File: src/rtl/escalonador_rr.sv
// escalonador_rr -- round-robin scheduler in front of the 4-source router.
//
// Watches the request lines of the data sources and drives the router
// select. A grant is held stable until the downstream consumer accepts the
// word. The granted source then receives a one-cycle acknowledge, and a
// running transfer count is incremented.
//
// Ports:
//   clk        rising-edge clock
//   reset      synchronous, active-high reset
//   req        per-source request (bit i = source i holds a valid word)
//   out_ready  downstream accepts the router output this cycle
//   sel        registered router select
//   out_valid  router output carries a granted word
//   ack        registered one-hot acknowledge, one cycle after acceptance
//   count      completed transfers, modulo 2**CW
module escalonador_rr #(
  parameter int SEL_BITS = 2,
  parameter int CW       = 8
) (
  input  logic                       clk,
  input  logic                       reset,
  input  logic [(2**SEL_BITS)-1:0]   req,
  input  logic                       out_ready,
  output logic [SEL_BITS-1:0]        sel,
  output logic                       out_valid,
  output logic [(2**SEL_BITS)-1:0]   ack,
  output logic [CW-1:0]              count
);

  localparam int N = 2**SEL_BITS;

  typedef enum logic {
    IDLE = 1'b0,
    HOLD = 1'b1
  } state_e;

  state_e              state_q, state_d;
  logic [SEL_BITS-1:0] sel_q, sel_d;
  logic [SEL_BITS-1:0] ptr_q, ptr_d;
  logic [N-1:0]        ack_q, ack_d;
  logic [CW-1:0]       count_q, count_d;

  logic                hs;          // handshake completes on this edge
  logic [N-1:0]        sel_onehot;
  logic [N-1:0]        elig;
  logic [SEL_BITS-1:0] win;
  logic [SEL_BITS-1:0] idx;
  logic                found;

  assign hs         = (state_q == HOLD) && out_ready;
  assign sel_onehot = N'(1) << sel_q;

  // A source that is being accepted now, or that was acknowledged in the
  // previous cycle, may still hold req high; masking it prevents a second
  // grant of the same word.
  assign elig = req & ~ack_q & ~(hs ? sel_onehot : '0);

  // Rotating priority search starting at ptr_q; index arithmetic wraps
  // naturally at SEL_BITS width.
  // NOTE: every signal written in an always_comb gets a default before any
  // branch, so no path leaves it unassigned and no latch is inferred.
  always_comb begin
    win   = ptr_q;
    found = 1'b0;
    idx   = '0;
    for (int k = 0; k < N; k++) begin
      idx = ptr_q + SEL_BITS'(k);
      if (!found && elig[idx]) begin
        win   = idx;
        found = 1'b1;
      end
    end
  end

  always_comb begin
    state_d = state_q;
    sel_d   = sel_q;
    ptr_d   = ptr_q;
    ack_d   = '0;
    count_d = count_q;
    case (state_q)
      IDLE: begin
        if (found) begin
          sel_d   = win;
          ptr_d   = win + SEL_BITS'(1);
          state_d = HOLD;
        end
      end
      HOLD: begin
        // Without out_ready the grant is frozen regardless of other requests.
        if (out_ready) begin
          ack_d   = sel_onehot;
          count_d = count_q + CW'(1);
          if (found) begin
            sel_d = win;
            ptr_d = win + SEL_BITS'(1);
          end else begin
            state_d = IDLE;
          end
        end
      end
    endcase
  end

  // NOTE: state registers use non-blocking assignments so every flop samples
  // the pre-edge value of the others, independent of block ordering.
  always_ff @(posedge clk) begin
    if (reset) begin
      state_q <= IDLE;
      sel_q   <= '0;
      ptr_q   <= '0;
      ack_q   <= '0;
      count_q <= '0;
    end else begin
      state_q <= state_d;
      sel_q   <= sel_d;
      ptr_q   <= ptr_d;
      ack_q   <= ack_d;
      count_q <= count_d;
    end
  end

  assign sel       = sel_q;
  assign out_valid = (state_q == HOLD);
  assign ack       = ack_q;
  assign count     = count_q;

endmodule

File: config.mk
export PLATFORM = ihp-sg13g2
export DESIGN_NAME = escalonador_rr
export DESIGN_NICKNAME = d
export VERILOG_FILES = /design/src/rtl/escalonador_rr.sv
export SDC_FILE = /design/constraint.sdc
export NUM_CORES = 1
export LEC_CHECK = 0
export BUFFER_PORTS_ARGS = -buffer_cell sg13g2_buf_2
export CAP_MARGIN = 20
export CORE_AREA = 20 20 83 86
export CTS_CLUSTER_SIZE = 8
export DETAILED_ROUTE_END_ITERATION = 12
export DIE_AREA = 0 0 103 106
export GPL_TIMING_DRIVEN = 0
export HOLD_SLACK_MARGIN = 0.12
export PLACE_DENSITY = 0.67
export SLEW_MARGIN = 20
export SYNTH_ARGS = -nofsm -noshare
export SYNTH_HDL_FRONTEND = slang
export SYNTH_SLANG_ARGS = --single-unit
File: constraint.sdc
create_clock -name clk -period 1.6 [get_ports clk]
set_input_delay 0.16 -clock clk [delete_from_list [all_inputs] [get_ports clk]]
set_output_delay 0.16 -clock clk [all_outputs]
set_load 0.1 [all_outputs]
==> impl_metrics.yaml, run 1 <==
sta:
  tightest_slew_ns: 0.317
  setup_slack_ns: 0.137
  skew_ns: 0.00467
  drv_fanout: 0
  setup_tns_ns: 0
  period_minus_slack_ns: 1.46
  final_max_slew_viol_count: 0
  max_freq_mhz: 684
  finalHoldViolations: 0
  relSlewSlack_pct: 87.4
  finalSetupViolations: 0
  rsz0062_at_grt: "false"
  fin_crit_sh_pct: 91.4
floorplanning:
  io_pins: 22
  die_h_microns: 106
  initial_core_util_pct: 41.7
  tapcell.inserted: 0
  rows: 16
  coreArea_sq_mm: 0.00377
  dieArea_sq_mm: 0.0109
  die_w_microns: 103
yosys:
  synth-warning-count: 1
  yosysSeqAreaShare_pct: 52.9
  synth_xor_area_share_pct: 7.38
  synthCells: 95
  synth_compound_area_share_pct: 7.96
  synthFlopType: "dfrbpq_1"
  ys_seq_elements: 17
  postSynthAreaPerCell_sq_um: 16.6
  synth_cell_types: 24
  synth-simple-area-share_pct: 26.5
  synthMuxAreaShare_pct: 1.15
  synth_area_sq_mm: 0.00157
  synth_comb_area_leader: "simple AND/OR/NAND/NOR gates"
route:
  route.detailed.drc: 0
  wl_per_cell_microns: 20.2
  antenna_left: 0
  first_iter_violations: 41
  first_pass_iters: 4
  wl_metal2_mm: 1.66
  dr_wl_metal3_mm: 1.25
  vias: 751
  viasPerCell: 5.14
  routed_wl_mm: 2.95
  metal4_length_microns: 38
finish:
  syn2layout_area_growth_pct: 26.3
  antenna_cells: 0
  drive_gt1_share_pct: 19.9
  final_nets: 152
  layout_common_cells: "27 x buf_2, 17 x tiehi, 16 x dfrbpq_1, 11 x nor2_1, 9 x inv_1"
  final_common_cell: "buf_2"
  final_cells: 146
power:
  pwr_density_cell_mw_per_mm2: 481
  ir_drop_mv: 4.17
  p_leak_nw: 119
  finalPower_mw: 0.956
worst_setup_path:
  cp-start-kind: "flop"
  cp.required_ns: 1.68
  ff2ff_path_depth: 8
  arrival_ns: 1.54
  worstSetupPathType: "reg -> reg"
  cp_max_fo: 8
  r2r_slack_ns: 0.14
  crit_path_end_kind: "flop"
cts:
  path_clk_slew_ns: 0.06
  clk_latency_ns: 0.19
  cts.path.max_buffers: 2
  hold_buffers: 0
  cts_root_buf: "buf_2"
  htreeDepth: 2
  cts_tree: "done"
  ctsResizeCount: 0
  cts.sinks: 17
  cts_setup_buffers: 0
  cts_inserted_buffers: 5
global_route:
  antenna_found_initial: 0
  grt_max_degree: 9
  grt_pass1_wl_mm: 4.60
  grt_pass1_vias: 745
  gr-usage-all-layers_pct: 4.01
  grt_overflow: 0
flow_run:
  maxCapViolCount: 0
placement:
  post-place-ws_ns: 0.145
  globalplace.congestion: 0.506
  io_buffer_count: 20
  hpwl_mm: 2.29
  dpl.cell_count: 133
hold_path:
  holdPathStages: 3
  min_path_type: "in -> reg"
status:
  status: "finished, final reports clean"
stage by stage:
stage	hold WS, ns	instance area [sq um]	util, %
finish	0.147	1990	52.6
global route	0.130	1990	52.6
CTS	0.137	1950	51.6
detailed placement	0.301	1890	50.0
global placement	0.300	1870	49.6
floorplan	0.302	1690	-
power by group:
part / internal, mW / switching (mW) / total, mW
Clock: 0.0676 / 0.0992 / 0.167
Sequential: 0.603 / 0.0167 / 0.620
Combinational: 0.0577 / 0.111 / 0.169
Total: 0.728 / 0.227 / 0.956
flip-flops by register name, summed over array words and instances (netlist names):
| signal | count |
|---|---|
| count | 8 |
| ack | 4 |
| ptr_q | 2 |
| sel | 2 |
| out_valid | 1 |
kinds of logic (layout without fill, tap and decap cells):
logic type,count (synthesis),in the layout
flops,17,17
other cells,1,17
buf+inv,9,44
simple gates,46,46
mux,1,1
compound gates,13,13
xor+xnor,8,8
worst paths after layout:
kind,start,to
setup / recovery,out_valid$_SDFF_PP0_,ptr_q[1]$_SDFFE_PP0P_
hold / removal,out_ready,ack[0]$_SDFF_PP0_
setup reg to reg,out_valid$_SDFF_PP0_,ptr_q[1]$_SDFFE_PP0P_
hold reg to reg,out_valid$_SDFF_PP0_,ack[0]$_SDFF_PP0_
per-layer routing:
layer	up-vias	global-route usage [%]	part of all wire (%)
Metal1	412	-	-
Metal3	10	5.92	42
Metal4	0	0	1.3
Metal2	329	10.9	56
Metal5	-	0	0
cell type report:
| cell class | instances | area (sq um) |
|---|---|---|
| clock inverters | 3 | 16.3 |
| fillers | 224 | 1790 |
| tie cells | 17 | 123 |
| flip-flops and latches | 17 | 835 |
| clock buffers | 5 | 45.4 |
| plain buffers | 3 | 23.6 |
| multi-input cells | 68 | 677 |
| repair buffers | 27 | 234 |
| inverters | 6 | 32.7 |
cells in the mapped netlist, types with 2 or more instances:
master / n / share of area (%)
a21o_1: 2 / 1.6
nor2_1: 11 / 5.1
inv_1: 6 / 2.1
or2_1: 3 / 1.7
nand2b_1: 5 / 2.9
nand3_1: 5 / 2.9
a21oi_1: 6 / 3.5
nand2_1: 2 / 0.92
nand4_1: 4 / 2.8
nor2b_1: 5 / 2.9
xnor2_1: 2 / 1.8
o21ai_1: 5 / 2.9
xor2_1: 6 / 5.5
nand3b_1: 2 / 1.6
nor4_1: 2 / 1.4
dfrbpq_1: 17 / 53
nor3_1: 4 / 2.3
buf_1: 2 / 0.92
worst max-delay path, cell delays in order (launching register included):
cell and delay (ns):
dfrbpq_2 0.22, nand2_2 0.06, buf_1 0.14, o21ai_1 0.20
or2_1 0.14, a21o_1 0.11, nand4_1 0.22, xor2_1 0.16
a21oi_1 0.08
(Power assumes the default switching activity.)
==> inputs of run 2 (changes only) <==
Clock period 1.6 ns to 1.4 ns, I/O delays scaled along.
==> run 2 against run 1 <==
Net effect:
- die area is the same
- hold slack gained 0.0017 ns
- first-iteration DRC count shrank 51%
- register-to-register slack lost 0.04 ns
- largest cell class unchanged
- highest routed layer unchanged
==> impl_metrics.yaml, run 2 (synthesis results as in run 1) <==
global_route:
  grt.busiest_layer: "Metal2"
  antenna_found_initial: 0
  grt_pass1_wl_mm: 4.78
  grt_overflow: 0
  grt_pass1_vias: 800
  gr-usage-all-layers_pct: 4.12
  gr-usage-metal2_pct: 10.7
  metal4_usage_pct: 0
  grt_util_metal3_pct: 6.42
  grt_max_degree: 9
worst_setup_path:
  cp-start-kind: "flop"
  cp_max_fo: 8
  crit_path_end_kind: "flop"
  worstSetupPathType: "reg -> reg"
  arrival_ns: 1.36
  cp.required_ns: 1.47
sta:
  relSlewSlack_pct: 89.6
  final_max_slew_viol_count: 0
  rsz0062_at_grt: "false"
  skew_ns: 0.00742
  drv_fanout: 0
  whs_ns: 0.149
  period_minus_slack_ns: 1.30
  tightest_slew_ns: 0.261
  finalHoldViolations: 0
  fin_crit_sh_pct: 92.7
  max_freq_mhz: 770
  setup_tns_ns: 0
  finalSetupViolations: 0
floorplanning:
  dieArea_sq_mm: 0.0109
  die_h_microns: 106
  die_w_microns: 103
  initial_core_util_pct: 41.7
  coreArea_sq_mm: 0.00377
  io_pins: 22
  rows: 16
  tapcell.inserted: 0
power:
  ir_drop_mv: 2.93
  power_frac_seq_pct: 64.8
  pwr_density_cell_mw_per_mm2: 540
  p_leak_nw: 115
  combPwrFrac_pct: 18.1
  p_int_mw: 0.840
  clkPwrFrac_pct: 17.0
  power_switching_share_pct: 23.5
  finalPower_mw: 1.10
  p_sw_mw: 0.258
finish:
  fillers: 230
  drive_gt1_share_pct: 25.7
  final_common_cell: "buf_2"
  layout_common_cells: "29 x buf_2, 17 x tiehi, 12 x dfrbpq_1, 11 x nor2_1, 9 x inv_1"
  utilization_pct: 53.8
  largest_reg_flops: 8
  design_area_sq_mm: 0.00203
  antenna_cells: 0
  syn2layout_area_growth_pct: 29.2
  final_nets: 154
route:
  antenna_left: 0
  viasPerCell: 5.23
  first_pass_iters: 4
  routed_wl_mm: 2.95
  first_iter_violations: 20
  wl_per_cell_microns: 20.0
  route.detailed.drc: 0
  vias: 774
cts:
  hold_buffers: 0
  cts_inserted_buffers: 5
  cts_tree: "done"
  cts_root_buf: "buf_2"
  cts.path.max_buffers: 2
  htreeDepth: 2
  cts.sinks: 17
  path_clk_slew_ns: 0.06
  clk_latency_ns: 0.19
flow_run:
  maxCapViolCount: 0
placement:
  dpl_cell_area_sq_mm: 0.00189
  io_buffer_count: 20
  hpwl_mm: 2.30
  globalplace.congestion: 0.512
hold_path:
  min_path_type: "in -> reg"
status:
  status: "finished, final reports clean"
run 2: cell count changes in the layout (fill, tap and decap cells not counted), sizes merged:
cell  previous run  this run
buf             35        37
run 2: cell type report:
type                    count  area [sq um]  share of cell area, %
multi-input cells          68           689                   33.9
plain buffers               3          23.6                   1.16
clock inverters             3          16.3                  0.804
inverters                   6          32.7                   1.61
tie cells                  17           123                   6.07
clock buffers               5          45.4                   2.23
repair buffers             29           259                   12.8
flip-flops and latches     17           842                   41.4
run 2: timing repair:
item | in CTS | in global routing
cloned | 0 | 0
gates resized for setup | 0 | 4
pin swaps | 3 | 4
setup endpoints to repair | 3 | 6
setup buffers | 5 | 2
run 2: final timing paths:
kind,slack (ns),from,endpoint,depth (start not counted)
hold reg to reg,0.31,sel[0]$_SDFFE_PP0P_,ack[0]$_SDFF_PP0_,1
setup / recovery,0.10,out_valid$_SDFF_PP0_,ptr_q[1]$_SDFFE_PP0P_,9
hold / removal,0.15,out_ready,ack[3]$_SDFF_PP0_,3
setup reg to reg,0.10,out_valid$_SDFF_PP0_,ptr_q[1]$_SDFFE_PP0P_,9
run 2: power groups by stage:
stage | clock network, mW | registers, mW | logic (mW)
floorplan | 0 | 0.776 | 0.0904
global placement | 0 | 0.720 | 0.180
detailed placement | 0 | 0.721 | 0.186
CTS | 0.196 | 0.710 | 0.193
global route | 0.214 | 0.712 | 0.214
finish | 0.187 | 0.712 | 0.199
run 2: per-layer routing:
layer	share of wire (%)	vias to the layer above	wire (microns)
Metal5	0	-	0
Metal4	1.9	0	56
Metal3	44	14	1290
Metal2	54	340	1610
Metal1	-	420	-
run 2: metrics by stage:
| step | std cells | setup slack (ns) |
|---|---|---|
| 2_1_floorplan | 111 | 0.00628 |
| 3_3_place_gp | 131 | 0.0592 |
| 3_5_place_dp | 133 | -0.0264 |
| 4_1_cts | 146 | 0.0139 |
| 5_1_grt | 148 | 0.00692 |
| 6_report | 148 | 0.102 |
run 2: critical path, cell delays in order, from the launching register on:
cell and delay (ns):
dfrbpq_2 0.22, nand2_2 0.06, buf_4 0.10, o21ai_1 0.08, buf_2 0.11, or2_1 0.09
a21o_1 0.11, nand4_1 0.17, xor2_1 0.15, a21oi_1 0.08
